$ cat src/rtl/ex_stage.sv
// ex_stage -- pipeline execute stage with EX/MEM output register.
//
// Purpose:
//   Selects forwarded operands and runs the ALU (add, sub, and, or, slt)
//   as decoded from ALUOp/funct. The result and the pass-through control
//   fields are captured in the EX/MEM register. An optional iterative
//   unsigned multiplier (funct 011000) stalls the upstream pipeline for
//   33 cycles while it runs 32 shift-add steps.
//
// Configuration:
//   EX_STAGE_MULT_EN  defined   -> multiplier FSM built, stall_out live.
//                     undefined -> funct 011000 decodes as unknown
//                                  (result 0), stall_out tied to 0.
//
// Ports:
//   clk                     rising-edge clock
//   reset                   synchronous, active-low reset
//   WB_in, M_in             writeback / memory control from ID/EX
//   ALUSrc_in               1: operand B = sign_extended_in
//   ALUOp_in                ALU op class (00 add, 01 sub, 11 and, 10 funct)
//   RegDst_in               1: destination rd, 0: destination rt
//   RDdata1_in, RDdata2_in  register operands
//   sign_extended_in        immediate operand
//   Inst_20_to_16_in (rt), Inst_15_to_11_in (rd), Inst_5_to_0_in (funct)
//   fwdA_in, fwdB_in        forwarding selects (10 EX/MEM, 01 MEM/WB)
//   exmem_fwd_data_in, memwb_fwd_data_in  forwarded values
//   WB_out, M_out, ALU_result_out, store_data_out, WriteReg_out, Zero_out
//                           registered EX/MEM outputs
//   stall_out               combinational; holds PC, IF/ID and ID/EX
module ex_stage (
    input  logic        clk,
    input  logic        reset,
    input  logic [1:0]  WB_in,
    input  logic [1:0]  M_in,
    input  logic        ALUSrc_in,
    input  logic [1:0]  ALUOp_in,
    input  logic        RegDst_in,
    input  logic [31:0] RDdata1_in,
    input  logic [31:0] RDdata2_in,
    input  logic [31:0] sign_extended_in,
    input  logic [4:0]  Inst_20_to_16_in,
    input  logic [4:0]  Inst_15_to_11_in,
    input  logic [5:0]  Inst_5_to_0_in,
    input  logic [1:0]  fwdA_in,
    input  logic [1:0]  fwdB_in,
    input  logic [31:0] exmem_fwd_data_in,
    input  logic [31:0] memwb_fwd_data_in,
    output logic [1:0]  WB_out,
    output logic [1:0]  M_out,
    output logic [31:0] ALU_result_out,
    output logic [31:0] store_data_out,
    output logic [4:0]  WriteReg_out,
    output logic        Zero_out,
    output logic        stall_out
);

    typedef enum logic [2:0] {
        ALU_ADD,
        ALU_SUB,
        ALU_AND,
        ALU_OR,
        ALU_SLT,
        ALU_MULT,
        ALU_NONE
    } alu_op_t;

    logic [31:0] op_a;
    logic [31:0] fwd_b;
    logic [31:0] op_b;
    alu_op_t     alu_op;
    logic [31:0] alu_result;
    logic [31:0] ex_result;
    logic [4:0]  write_reg;

    // Forwarding: 11 falls back to the register value like 00.
    always_comb begin
        op_a = RDdata1_in;
        case (fwdA_in)
            2'b10:   op_a = exmem_fwd_data_in;
            2'b01:   op_a = memwb_fwd_data_in;
            default: op_a = RDdata1_in;
        endcase
    end

    always_comb begin
        fwd_b = RDdata2_in;
        case (fwdB_in)
            2'b10:   fwd_b = exmem_fwd_data_in;
            2'b01:   fwd_b = memwb_fwd_data_in;
            default: fwd_b = RDdata2_in;
        endcase
    end

    assign op_b      = ALUSrc_in ? sign_extended_in : fwd_b;
    assign write_reg = RegDst_in ? Inst_15_to_11_in : Inst_20_to_16_in;

    always_comb begin
        alu_op = ALU_NONE;
        case (ALUOp_in)
            2'b00: alu_op = ALU_ADD;
            2'b01: alu_op = ALU_SUB;
            2'b11: alu_op = ALU_AND;
            default: begin
                case (Inst_5_to_0_in)
                    6'b100000: alu_op = ALU_ADD;
                    6'b100010: alu_op = ALU_SUB;
                    6'b100100: alu_op = ALU_AND;
                    6'b100101: alu_op = ALU_OR;
                    6'b101010: alu_op = ALU_SLT;
`ifdef EX_STAGE_MULT_EN
                    6'b011000: alu_op = ALU_MULT;
`endif
                    default:   alu_op = ALU_NONE;
                endcase
            end
        endcase
    end

    // Mult yields 0 here; its product comes from the accumulator in DONE.
    always_comb begin
        alu_result = '0;
        case (alu_op)
            ALU_ADD: alu_result = op_a + op_b;
            ALU_SUB: alu_result = op_a - op_b;
            ALU_AND: alu_result = op_a & op_b;
            ALU_OR:  alu_result = op_a | op_b;
            ALU_SLT: alu_result = {31'b0, ($signed(op_a) < $signed(op_b))};
            default: alu_result = '0;
        endcase
    end

`ifdef EX_STAGE_MULT_EN
    typedef enum logic [1:0] {
        IDLE,
        BUSY,
        DONE
    } mult_state_t;

    mult_state_t state;
    mult_state_t state_next;
    logic [4:0]  cnt;
    logic [31:0] mul_a;
    logic [31:0] mul_b;
    logic [31:0] acc;
    logic        is_mult;
    logic        fsm_stall;

    assign is_mult = (alu_op == ALU_MULT);

    always_ff @(posedge clk) begin
        if (!reset) begin
            state <= IDLE;
            cnt   <= '0;
            mul_a <= '0;
            mul_b <= '0;
            acc   <= '0;
        end else begin
            state <= state_next;
            case (state)
                IDLE: begin
                    if (is_mult) begin
                        mul_a <= op_a;
                        mul_b <= op_b;
                        acc   <= '0;
                        cnt   <= '0;
                    end
                end
                BUSY: begin
                    // One partial product per cycle; cnt wraps to 0 after 31.
                    acc <= acc + (mul_b[cnt] ? (mul_a << cnt) : '0);
                    cnt <= cnt + 5'd1;
                end
                default: ;
            endcase
        end
    end

    always_comb begin
        state_next = state;
        fsm_stall  = 1'b0;
        case (state)
            IDLE: begin
                if (is_mult) begin
                    state_next = BUSY;
                    fsm_stall  = 1'b1;
                end
            end
            BUSY: begin
                fsm_stall = 1'b1;
                if (cnt == 5'd31) begin
                    state_next = DONE;
                end
            end
            DONE:    state_next = IDLE;
            default: state_next = IDLE;
        endcase
    end

    assign ex_result = (state == DONE) ? acc : alu_result;
    assign stall_out = reset & fsm_stall;
`else
    assign ex_result = alu_result;
    assign stall_out = 1'b0;
`endif

    // EX/MEM register; a stall inserts a bubble downstream.
    always_ff @(posedge clk) begin
        if (!reset || stall_out) begin
            WB_out         <= '0;
            M_out          <= '0;
            ALU_result_out <= '0;
            store_data_out <= '0;
            WriteReg_out   <= '0;
            Zero_out       <= 1'b0;
        end else begin
            WB_out         <= WB_in;
            M_out          <= M_in;
            ALU_result_out <= ex_result;
            store_data_out <= fwd_b;
            WriteReg_out   <= write_reg;
            Zero_out       <= (ex_result == '0);
        end
    end

endmodule

$ cat config.mk
export PLATFORM = asap7
export DESIGN_NAME = ex_stage
export DESIGN_NICKNAME = d
export VERILOG_FILES = /design/src/rtl/ex_stage.sv
export SDC_FILE = /design/constraint.sdc
export NUM_CORES = 1
export LEC_CHECK = 0
export BUFFER_PORTS_ARGS = -buffer_cell BUFx2_ASAP7_75t_R
export CAP_MARGIN = 20
export CORE_MARGIN = 1.2
export CORE_UTILIZATION = 50
export CORNER = TC
export DETAILED_ROUTE_END_ITERATION = 12
export GPL_TIMING_DRIVEN = 1
export PLACE_DENSITY = 0.83
export SLEW_MARGIN = 20
export SYNTH_ARGS = -nofsm -noshare
export SYNTH_HDL_FRONTEND = slang
export SYNTH_SLANG_ARGS = --single-unit
$ cat constraint.sdc
# times in ps, capacitances in fF
create_clock -name clk -period 1890 [get_ports clk]
set_clock_uncertainty 20 [all_clocks]
set_input_delay 189 -clock clk [delete_from_list [all_inputs] [get_ports clk]]
set_output_delay 189 -clock clk [all_outputs]
set_load 5 [all_outputs]
# Word-level counts from Yosys, hierarchy flattened
# Index checks and enable logic that the tools add are counted.
# W data, S select, Z words.
# totals
out_inout_bits,75
word_cells,36
inputBits,190
register_bits,74
# classes
order_cmp,1
reduce_logical,3
addsub,2
muxes,7
bitwise,2
n_eq_ne,15
# op_table
cell,count
$pmux W32 S5,1
$pmux W32 S2,2
$add A32 B32 Y32,1
$and A32 B32 Y32,1
$logic_not A32 Y1,1
$lt A32 B32 Y1,1
$mux W32,1
$or A32 B32 Y32,1
$sub A32 B32 Y32,1
$eq A6 B6 Y1 const B,5
$pmux W3 S5,1
$pmux W3 S3,1
$eq A2 B1 Y1 const B,3
$eq A2 B2 Y1 const B,3
$eq A3 B2 Y1 const B,2
$mux W5,1
$eq A3 B1 Y1 const B,1
$eq A3 B3 Y1 const B,1
$logic_not A3 Y1,1
$logic_not A2 Y1,1

# Depth between registers and ports, before layout
# Gate-level depths: netlist of run 1.
# logic_depth
depth_word,6
depth_mapped,19
depth_no_buf,16

# Worst setup path after synthesis of run 1
# OpenSTA, ideal clock, no wires.
# synth_timing
kind,input -> register
from,in ALUSrc_in
to,reg Zero_out
required_ps,1849.4
path_slack_ps,1099.9
path_buffers,3
setup_time_ps,20.6
arrival_time_ps,749.5
stages,19
path_cell_list,BUFx4f > INVx1 > AND2x2 > BUFx3 > BUFx2 > AOI221x1 > AND2x2 > FAx1 > INVx1 > MAJx2 > OAI21x1 > XNOR2x2 > AOI221x1 > AND4x1 > AND4x1 > AND5x1 > AND5x1 > AND5x1 > AND5x2
# synth_between
elab_chain_len,4
word_cells_on_any_way,8
cone_classes,2 x add/sub; 1 x order compare; 2 x mux; 2 x bitwise; 1 x reduce/logical
# synth_lines
element,line,text
from (decl),35,"input logic ALUSrc_in,"
$mux W32 *,94,assign op_b = ALUSrc_in ? sign_extended_in : fwd_b;
"$sub A32 B32 Y32, or another cell as far along",124,ALU_SUB: alu_result = op_a - op_b;
$pmux W32 S5 *,122,case (alu_op)
$logic_not A32 Y1 *,221,Zero_out <= (ex_result == '0);
to (signal assigned),221,
to (decl),53,"output logic Zero_out,"
# Mark *: on every way between the ends. The rest lies on a longest branch, timed or not.
# A chain may end at the register's enable or synchronous reset.

# Final worst setup path of run 1
# Ends and elaborated chain as after synthesis.

==> results.ini, run 1 <==
[run_status]
outcome=completed

[hold_path]
hold_path_startpoint=WB_in[0]
hold_path.class=primary input to flip-flop
worstHoldPathCells=2
min_delay_worst_endpoint=WB_out[0]

[sta]
achievable-frequency_mhz=1020
finalHoldViolations=0
post-route-period-util=0.516
worst-slew-pin-transition_ps=243
report.final.setup_viol=0
hold_ws_ps=116
fin_tns_setup_ps=0
worst_slew_margin_rel=0.242
unrepaired_setup_endpoints_after_global_routing=no
maxSlewViolCount=0
min_period_ps=976

[detailed_routing]
drt_pass1_iterations=6
antenna_left=0
wl_m4_um=792
m3_length_mm=2.18
drc_errors=0
wl_mm=4.95
via_count=16000
initialDrtViolationCount=483
post_drt_via_cell_ratio=8.22
routedLengthm2_mm=1.76
post_dr_wirelength_cell_um=2.55

[critical_path]
crit_path_top_delay_cell=AND2x2_ASAP7_75t_R
biggest_cell_delay_along_the_critical_path_ps=105
crit_start=ALUSrc_in
critical_path.cell_chain=BUFx2 -> BUFx3 -> INVx1 -> AND2x2 -> AO221x1 -> INVx1 -> FAx1 -> INVx1 -> MAJx2 -> OAI21x1 -> XNOR2x2 -> AOI221x1 -> AND4x1 -> AND4x1 -> AND5x1 -> AND5x1 -> AND5x1 -> AND5x2
crit_path_end_kind=flip-flop
worstPathMaxFanout=43
worst_ep_required_time_ps=1928
crit_type=primary input to flip-flop
crit_arrival_ps=1014
worst_setup_path_start_kind=primary input

[finish]
layout-drive-gt1-share=0.434
layout.cells.most_common=BUFx2_ASAP7_75t_R
final_nets=1993
antenna_cells=0
most-common-layout-cells=261 x BUFx2_ASAP7_75t_R, 199 x INVx1_ASAP7_75t_R, 168 x AO21x1_ASAP7_75t_R
utilization=0.571
area_growth_pct=11.5

[yosys]
post_synth.cell_area_avg_um2=0.110
mapped_cell_area_um2=176
postSynth.topFlopCell=DFFHQNx1_ASAP7_75t_R
synth.distinct_cells=46
yosys_register_bits=74
ys_async_sr_fraction=0
synthesis.instances=1602
synthesis.yosys.warnings=1
syn_nets=1794
synth.yosys.seq_area_share=0.123

[placement]
hpwlAfterDp_mm=4.06
buffer_ports.inserted=263
finalWeightedCongestion=0.629

[cts]
cts_max_path_buffers=2
cts.repair.resized=0
cts_setup_buffers=0
clkTransAtPathRegs_ps=27
tritoncts.num_buffers=9
cts_tree=done
cts_hold_buf=0
htreeDepth=3
clk_root_buf=BUFx4_ASAP7_75t_R
numClockSinks=74

[floorplanning]
die_width_um=21.1
fp-row-count=68
initial_utilization=0.512
full_die_area_um2=447
ioPinCount=265
core_region_area_um2=343
die_y_um=21.1

[power]
power.density_nw_per_um2=1390
p_comb_frac=0.665
p_int_uw=150
total_leakage_power_nw=148
p_clk_frac=0.135
part_of_the_total_power_dissipated_in_sequential_elements=0.200
netSwitchingPower_uw=122
switching_share=0.448
worst_ir_drop_vdd_uv=497

[global_route]
grt_overflow=0
grt_usage=0.128
first_global_vias=14100
largest_net_degree_at_the_start_of_global_routing=87
grt_pass1_wl_mm=7.44

[flow_run]
max_capacitance_violation_count=0

==> Yosys cell counts (32+ instances only) <==
| library cell | instances | share of area |
|---|---|---|
| NAND2x1_ASAP7_75t_R | 122 | 0.061 |
| AOI221x1_ASAP7_75t_R | 42 | 0.049 |
| AOI211x1_ASAP7_75t_R | 38 | 0.038 |
| BUFx2_ASAP7_75t_R | 71 | 0.029 |
| AOI21x1_ASAP7_75t_R | 41 | 0.027 |
| AO221x1_ASAP7_75t_R | 37 | 0.031 |
| OAI21x1_ASAP7_75t_R | 32 | 0.021 |
| OA21x2_ASAP7_75t_R | 55 | 0.032 |
| AND2x2_ASAP7_75t_R | 164 | 0.082 |
| XNOR2x2_ASAP7_75t_R | 66 | 0.060 |
| AO21x1_ASAP7_75t_R | 168 | 0.084 |
| DFFHQNx1_ASAP7_75t_R | 74 | 0.12 |
| OR2x2_ASAP7_75t_R | 42 | 0.021 |
| INVx1_ASAP7_75t_R | 201 | 0.050 |
| NOR2x1_ASAP7_75t_R | 108 | 0.054 |
| OA211x2_ASAP7_75t_R | 98 | 0.065 |
==> critical path, delay by kind of cell <==
family / cells / cell delay (ps)
AOI/OAI and AO/OA: 3 / 110
xor gates and xnor gates: 1 / 43
adders and majority gates: 2 / 73
buffers and inverters: 5 / 209
and+or+nand+nor: 7 / 347
==> how the worst max path moves through the flow <==
stage	to	slack [ps]	depth (start not counted)
floorplan	Zero_out	1100	19
global placement	Zero_out	868	18
detailed placement	Zero_out	856	18
CTS	Zero_out	938	18
global route	Zero_out	902	18
finish	Zero_out	914	18
==> power by group through the flow <==
stage          clock, mW  combinational [mW]  sequential (mW)
4_1_cts           0.0378               0.179           0.0545
5_1_grt           0.0395               0.188           0.0548
3_3_place_gp           0               0.177           0.0564
2_1_floorplan          0               0.149           0.0562
3_5_place_dp           0               0.179           0.0565
6_report          0.0368               0.181           0.0545
==> logic make-up (layout without fill, tap and decap cells) <==
| kind of cell | count (synthesis) | in the layout | synth area share |
|---|---|---|---|
| xor gates and xnor gates | 71 | 71 | 0.0649 |
| buffers and inverters | 289 | 493 | 0.0890 |
| and+or+nand+nor | 553 | 553 | 0.285 |
| adders and majority gates | 32 | 32 | 0.0247 |
| DFF | 74 | 74 | 0.123 |
| other | 1 | 1 | 0.000249 |
| AOI/OAI and AO/OA | 582 | 582 | 0.413 |
==> routing by layer <==
| layer | part of all wire | GRT usage |
|---|---|---|
| M2 | 0.36 | 0.299 |
| M3 | 0.44 | 0.234 |
| M6 | 0.00061 | 0 |
| M7 | 0 | 0 |
| M5 | 0.041 | 0.0378 |
| M4 | 0.16 | 0.0530 |
==> sequential cells by signal, summed over array words and instances, names as in the netlist <==
signal	flops
WB_out	2
Zero_out	1
ALU_result_out	32
M_out	2
store_data_out	32
WriteReg_out	5
==> layout make-up <==
class / count / area (µm²)
sequential: 74 / 21.6
timing repair buffer: 275 / 20.8
inverter: 202 / 8.88
fill: 1786 / 147
multi-input combinational: 1238 / 138
tap: 136 / 3.97
tie: 1 / 0.0437
clock buffer: 11 / 1.47
clock inverter: 5 / 0.714
==> metrics by stage <==
| step | instance area, µm² | instances | power, mW | setup slack [ps] |
|---|---|---|---|---|
| after floorplan | 176 | 1602 | 0.205 | 1100 |
| after global placement | 193 | 1922 | 0.233 | 868 |
| after detailed placement | 193 | 1922 | 0.235 | 856 |
| after CTS | 195 | 1938 | 0.271 | 938 |
| after global routing | 196 | 1942 | 0.282 | 902 |
| final | 196 | 1942 | 0.273 | 914 |
Note: power is estimated with default switching activity, not from simulation.
==> run 2: changes to the inputs <==
--- a/config.mk
+++ b/config.mk
@@ -12,7 +12,7 @@
 export CORNER = TC
 export DETAILED_ROUTE_END_ITERATION = 12
 export GPL_TIMING_DRIVEN = 1
-export PLACE_DENSITY = 0.83
+export PLACE_DENSITY = 0.86
 export SLEW_MARGIN = 20
 export SYNTH_ARGS = -nofsm -noshare
 export SYNTH_HDL_FRONTEND = slang
==> constraint.sdc (replaced) <==
# times in ps, capacitances in fF
create_clock -name clk -period 888 [get_ports clk]
set_clock_uncertainty 20 [all_clocks]
set_input_delay 88.8 -clock clk [delete_from_list [all_inputs] [get_ports clk]]
set_output_delay 88.8 -clock clk [all_outputs]
set_load 5 [all_outputs]
==> results.ini, run 2 (synthesis results as in run 1) <==
[sta]
achievable-frequency_mhz=1470
worst_slew_margin_rel=0.333  ; +0.0912
min_period_ps=680
post-route-period-util=0.766
maxSlewViolCount=0  ; unchanged
finalHoldViolations=0  ; unchanged
unrepaired_setup_endpoints_after_global_routing=no
worst-slew-pin-transition_ps=213  ; -29.2 ps
hold_ws_ps=15.9  ; -101 ps
report.final.setup_viol=0  ; unchanged
fin_tns_setup_ps=0  ; unchanged

[cts]
cts_tree=done
tritoncts.num_buffers=9  ; unchanged
htreeDepth=3  ; unchanged
numClockSinks=74  ; unchanged
clk_root_buf=BUFx4_ASAP7_75t_R
cts_hold_buf=0  ; unchanged
clkTransAtPathRegs_ps=25  ; -3 ps
cts_setup_buffers=0  ; unchanged
cts_max_path_buffers=2  ; unchanged
cts.repair.resized=0  ; unchanged

[floorplanning]
die_width_um=21.1  ; unchanged
die_y_um=21.1  ; unchanged
initial_utilization=0.512  ; unchanged
ioPinCount=265  ; unchanged
full_die_area_um2=447  ; unchanged
fp-row-count=68  ; unchanged
core_region_area_um2=343  ; unchanged

[finish]
layout-drive-gt1-share=0.435  ; +0.00125
utilization=0.572  ; about the same
largestRegisters=ALU_result_out x32, store_data_out x32, WriteReg_out x5
layout.cells.most_common=BUFx2_ASAP7_75t_R
fillCellCount=1791  ; +0.28%
area_growth_pct=11.6  ; about the same
final_nets=1997  ; +0.20%
antenna_cells=0  ; unchanged
most-common-layout-cells=261 x BUFx2_ASAP7_75t_R, 199 x INVx1_ASAP7_75t_R, 168 x AO21x1_ASAP7_75t_R

[hold_path]
hold_path_startpoint=M_in[1]
min_delay_worst_endpoint=M_out[1]
hold_path.class=primary input to flip-flop
worstHoldPathCells=2  ; unchanged

[detailed_routing]
wl_mm=5.03  ; +1.7%
antenna_left=0  ; unchanged
drt_pass1_iterations=4  ; -2
via_count=16100  ; +1.1%
drc_errors=0  ; unchanged
post_dr_wirelength_cell_um=2.58  ; +1.4%
post_drt_via_cell_ratio=8.29  ; +0.93%
initialDrtViolationCount=440  ; -8.9%

[run_status]
outcome=completed

[global_route]
grt_pass1_wl_mm=7.59  ; +2.0%
grt_usage=0.131  ; +0.00283
first_global_vias=14600  ; +3.6%
largest_net_degree_at_the_start_of_global_routing=91  ; +4.6%
grt_overflow=0  ; unchanged

[critical_path]
worstPathMaxFanout=90  ; +110%
worst_setup_path_start_kind=primary input
crit_type=primary input to flip-flop
worst_ep_required_time_ps=924  ; -1004 ps
crit_arrival_ps=716  ; -298 ps
crit_path_end_kind=flip-flop

[placement]
finalWeightedCongestion=0.651  ; +3.5%
buffer_ports.inserted=263  ; unchanged
hpwlAfterDp_mm=4.16  ; +2.4%

[flow_run]
max_capacitance_violation_count=0  ; unchanged

[power]
worst_ir_drop_vdd_uv=957  ; +93%
power.density_nw_per_um2=2970  ; +110%
total_leakage_power_nw=147  ; -0.17%

[run 2: critical path, stage by stage]
cell and delay (ps):
BUFx3_ASAP7_75t_R 29, BUFx6f_ASAP7_75t_R 49, OA211x2_ASAP7_75t_R 48, AO221x1_ASAP7_75t_R 33
INVx1_ASAP7_75t_R 38, FAx1_ASAP7_75t_R 44, INVx1_ASAP7_75t_R 14, MAJx2_ASAP7_75t_R 28
OAI21x1_ASAP7_75t_R 30, AO211x2_ASAP7_75t_R 47, AND2x4_ASAP7_75t_R 24, XNOR2x2_ASAP7_75t_R 35
AOI221x1_ASAP7_75t_R 22, AND5x1_ASAP7_75t_R 48, AND5x1_ASAP7_75t_R 43, AND5x1_ASAP7_75t_R 43
AND5x2_ASAP7_75t_R 41
[run 2: worst max-delay path by stage]
stage               start       end  slack [ps]  cells after the start
2_1_floorplan   ALUSrc_in  Zero_out         198                     19
3_3_place_gp   fwdB_in[0]  Zero_out         135                     17
3_5_place_dp   fwdB_in[0]  Zero_out         127                     17
4_1_cts        fwdB_in[0]  Zero_out         208                     17
5_1_grt        fwdB_in[0]  Zero_out         193                     17
6_report       fwdB_in[0]  Zero_out         208                     17
[run 2: power by group]
| part | leakage, nW | total [mW] | switching, mW | internal [mW] |
|---|---|---|---|---|
| Combinational | 128 | 0.387 | 0.215 | 0.172 |
| Sequential | 16.8 | 0.116 | 0.00306 | 0.113 |
| Clock | 2.66 | 0.0792 | 0.0419 | 0.0374 |
| Total | 147 | 0.582 | 0.260 | 0.322 |
[run 2: layout make-up]
cell class / instances / area, µm² / area share
clock buffer: 11 / 1.56 / 0.00796
inverter: 202 / 8.88 / 0.0453
sequential: 74 / 21.6 / 0.110
tie: 1 / 0.0437 / 0.000223
clock inverter: 5 / 0.889 / 0.00454
multi-input combinational: 1238 / 138 / 0.706
tap: 136 / 3.97 / 0.0202
timing repair buffer: 279 / 20.7 / 0.106
[run 2: layer usage]
metal / track usage / routed length, µm
M2: 0.294 / 1680
M3: 0.249 / 2290
M4: 0.0517 / 819
M5: 0.0417 / 235
M6: 0 / 3
M7: 0 / 0
[run 2: per-stage QoR]
| stage | total power [mW] | cells | area, µm² | worst slack (ps) |
|---|---|---|---|---|
| CTS | 0.580 | 1946 | 196 | 208 |
| global route | 0.602 | 1946 | 196 | 193 |
| floorplan | 0.437 | 1602 | 176 | 198 |
| detailed placement | 0.502 | 1930 | 194 | 127 |
| finish | 0.582 | 1946 | 196 | 208 |
| global placement | 0.497 | 1930 | 194 | 135 |
==> run 3: changes to the inputs <==
--- a/config.mk
+++ b/config.mk
@@ -5,6 +5,7 @@
 export SDC_FILE = /design/constraint.sdc
 export NUM_CORES = 1
 export LEC_CHECK = 0
+export ABC_AREA = 1
 export BUFFER_PORTS_ARGS = -buffer_cell BUFx2_ASAP7_75t_R
 export CAP_MARGIN = 20
 export CORE_MARGIN = 1.2
==> constraint.sdc (replaced) <==
# times in ps, capacitances in fF
create_clock -name clk -period 570 [get_ports clk]
set_clock_uncertainty 20 [all_clocks]
set_input_delay 57 -clock clk [delete_from_list [all_inputs] [get_ports clk]]
set_output_delay 57 -clock clk [all_outputs]
set_load 5 [all_outputs]
==> results.ini, run 3 <==
[critical_path]
worst_ep_required_time_ps=613  ; -311 ps
crit_arrival_ps=552  ; -163 ps
crit_path_end_kind=flip-flop
worst_setup_path_start_kind=primary input
crit_type=primary input to flip-flop
worstPathMaxFanout=14  ; -84%

[floorplanning]
fp-row-count=70  ; +2.9%
core_region_area_um2=361  ; +5.3%
ioPinCount=265  ; unchanged
die_y_um=21.6  ; +2.1%
full_die_area_um2=466  ; +4.2%
initial_utilization=0.509  ; -0.00299
die_width_um=21.6  ; +2.1%

[cts]
cts.repair.resized=0  ; unchanged
clk_root_buf=BUFx4_ASAP7_75t_R
tritoncts.num_buffers=9  ; unchanged
cts_max_path_buffers=2  ; unchanged
clkTransAtPathRegs_ps=29  ; +4 ps
numClockSinks=74  ; unchanged
cts_setup_buffers=0  ; unchanged
htreeDepth=3  ; unchanged
cts_tree=done

[detailed_routing]
post_dr_wirelength_cell_um=2.24  ; -13%
via_count=16200  ; +0.20%
routedLengthm2_mm=1.69  ; +0.59%
m3_length_mm=2.43  ; +6.3%
initialDrtViolationCount=273  ; -38%
drt_pass1_iterations=4  ; unchanged
wl_mm=5.12  ; +1.8%
drc_errors=0  ; unchanged
post_drt_via_cell_ratio=7.07  ; -15%
antenna_left=0  ; unchanged
wl_m4_um=801  ; -2.2%

[sta]
worst-slew-pin-transition_ps=148  ; -65.1 ps
worst_slew_margin_rel=0.536  ; +0.203
maxSlewViolCount=0  ; unchanged
report.final.setup_viol=0  ; unchanged
achievable-frequency_mhz=1960
hold_ws_ps=5.44  ; -10.4 ps
min_period_ps=509
unrepaired_setup_endpoints_after_global_routing=no
finalHoldViolations=0  ; unchanged
post-route-period-util=0.893

[finish]
layout.cells.most_common=INVx1_ASAP7_75t_R
largestRegisters=ALU_result_out x32, store_data_out x32, WriteReg_out x5
antenna_cells=0  ; unchanged
multi_input_area_um2=141  ; +2.1%
area_growth_pct=18.2
layout-drive-gt1-share=0.295  ; -0.139
ff_latch_area_um2=21.6  ; unchanged
final_area_um2=217  ; +11%
finalNonFillerCells=2286  ; +17%
fillCellCount=1797  ; +0.34%
final_nets=2333  ; +17%
most-common-layout-cells=352 x INVx1_ASAP7_75t_R, 282 x BUFx2_ASAP7_75t_R, 280 x NAND2x1_ASAP7_75t_R

[yosys]
synthesis.instances=1787  ; +12%
ys_async_sr_fraction=0  ; unchanged
synth_area_leader=NAND2x1_ASAP7_75t_R
yosysTopAreaCellShare=0.134  ; +0.0108
postSynth.topFlopCell=DFFHQNx1_ASAP7_75t_R
post_synth.cell_area_avg_um2=0.103  ; -6.1%
synth.distinct_cells=40  ; -13%
synth.yosys.seq_area_share=0.117  ; -0.00552
mapped_cell_area_um2=184  ; +4.7%
synthesis.yosys.warnings=1  ; unchanged
yosys_register_bits=74  ; unchanged
yosys-top-cells-count=353 x INVx1_ASAP7_75t_R, 281 x NAND2x1_ASAP7_75t_R, 219 x NOR2x1_ASAP7_75t_R
synth_most_common_cell=INVx1_ASAP7_75t_R
syn_nets=1979  ; +10%
netlist_top_cells_area=NAND2x1_ASAP7_75t_R 13%, OAI21x1_ASAP7_75t_R 13%, DFFHQNx1_ASAP7_75t_R 12%

[placement]
hpwlAfterDp_mm=4.53  ; +9.0%
buffer_ports.inserted=263  ; unchanged
detailed_place.area_um2=213  ; +10%
placed_cells=2251  ; +17%
finalWeightedCongestion=0.646  ; -0.69%

[global_route]
largest_net_degree_at_the_start_of_global_routing=50  ; -45%
grt_overflow=0  ; unchanged
grt_pass1_wl_mm=7.82  ; +3.1%
first_global_vias=15400  ; +5.5%
grt_usage=0.132  ; +0.00194

[power]
power.density_nw_per_um2=4450  ; +50%
worst_ir_drop_vdd_uv=1760  ; +84%
total_leakage_power_nw=171  ; +16%

[hold_path]
worstHoldPathCells=3  ; +1
hold_path.class=primary input to flip-flop

[run_status]
outcome=completed

[flow_run]
max_capacitance_violation_count=0  ; unchanged

run 3: cell types whose count changed after synthesis, moves of 36 or more:
cell,delta
OR2x2_ASAP7_75t_R,-36
AOI221x1_ASAP7_75t_R,-41
NAND3x1_ASAP7_75t_R,+91
AOI21x1_ASAP7_75t_R,+107
NOR2x1_ASAP7_75t_R,+111
NAND2x1_ASAP7_75t_R,+159
BUFx2_ASAP7_75t_R,-52
AO21x1_ASAP7_75t_R,-137
INVx1_ASAP7_75t_R,+152
OAI21x1_ASAP7_75t_R,+166
AND2x2_ASAP7_75t_R,-87
OA211x2_ASAP7_75t_R,-98
XNOR2x2_ASAP7_75t_R,-64
run 3: worst max-delay path: stages:
cell,delay [ps]
BUFx2_ASAP7_75t_R,22
XOR2x2_ASAP7_75t_R,46
BUFx6f_ASAP7_75t_R,33
NOR2x1_ASAP7_75t_R,22
OAI21x1_ASAP7_75t_R,32
NAND3x1_ASAP7_75t_R,19
NAND2x1_ASAP7_75t_R,39
NOR2x1_ASAP7_75t_R,46
AOI21x1_ASAP7_75t_R,35
OAI21x1_ASAP7_75t_R,19
AOI21x1_ASAP7_75t_R,30
OAI21x1_ASAP7_75t_R,20
AND2x2_ASAP7_75t_R,25
OAI21x1_ASAP7_75t_R,14
NOR2x1_ASAP7_75t_R,20
NAND2x1_ASAP7_75t_R,22
NOR3x1_ASAP7_75t_R,16
NAND2x1_ASAP7_75t_R,15
NOR2x1_ASAP7_75t_R,12
run 3: final timing paths:
| check | start | end | slack (ps) |
|---|---|---|---|
| setup / recovery | fwdB_in[0] | Zero_out | 61 |
| hold / removal | RDdata2_in[29] | store_data_out[29] | 5 |
run 3: cell families after synthesis:
kind of cell	Yosys count	share of synthesized area
buffers and inverters	411	0.114
XOR/XNOR	31	0.0271
AND/OR/NAND/NOR	763	0.417
flip-flops	74	0.117
adder cells (fa/ha/maj)	10	0.00793
other	1	0.000238
AO/OA/AOI/OAI	497	0.316
run 3: metrics by stage:
stage               worst slack [ps]  setup TNS, ps  power (mW)  utilization
global placement                4.24              0       0.817        0.590
CTS                             69.2              0       0.965        0.602
floorplan                       4.65              0       0.695            -
detailed placement             -3.94          -3.94       0.826        0.590
global route                    52.3              0        1.00        0.602
finish                          60.8              0       0.966        0.602
run 3: cell type report:
| class | instances | share of cell area |
|---|---|---|
| Sequential cell | 74 | 0.0993 |
| Clock inverter | 5 | 0.00543 |
| Timing Repair Buffer | 388 | 0.143 |
| Tap cell | 140 | 0.0188 |
| Multi-Input combinational cell | 1301 | 0.650 |
| Inverter | 366 | 0.0750 |
| Tie cell | 1 | 0.000201 |
| Clock buffer | 11 | 0.00825 |
run 3: routing by layer:
layer,vias up,part of all wire,global-route usage
M3,1257,0.48,0.268
M1,6387,-,-
M7,-,0,0
M2,8332,0.33,0.287
M6,0,0.00078,0
M4,192,0.16,0.0570
M5,2,0.037,0.0319
run 3: power by group:
| part | total [mW] | switching (mW) | leakage (nW) | internal [mW] |
|---|---|---|---|---|
| Sequential | 0.176 | 0.00408 | 16.7 | 0.172 |
| Clock | 0.140 | 0.0705 | 3.20 | 0.0694 |
| Combinational | 0.650 | 0.416 | 151 | 0.234 |
run 3: repair_timing:
action	CTS	global route
setup endpoints to repair	0	0
hold endpoints to repair	9	0
hold buffers	19	0
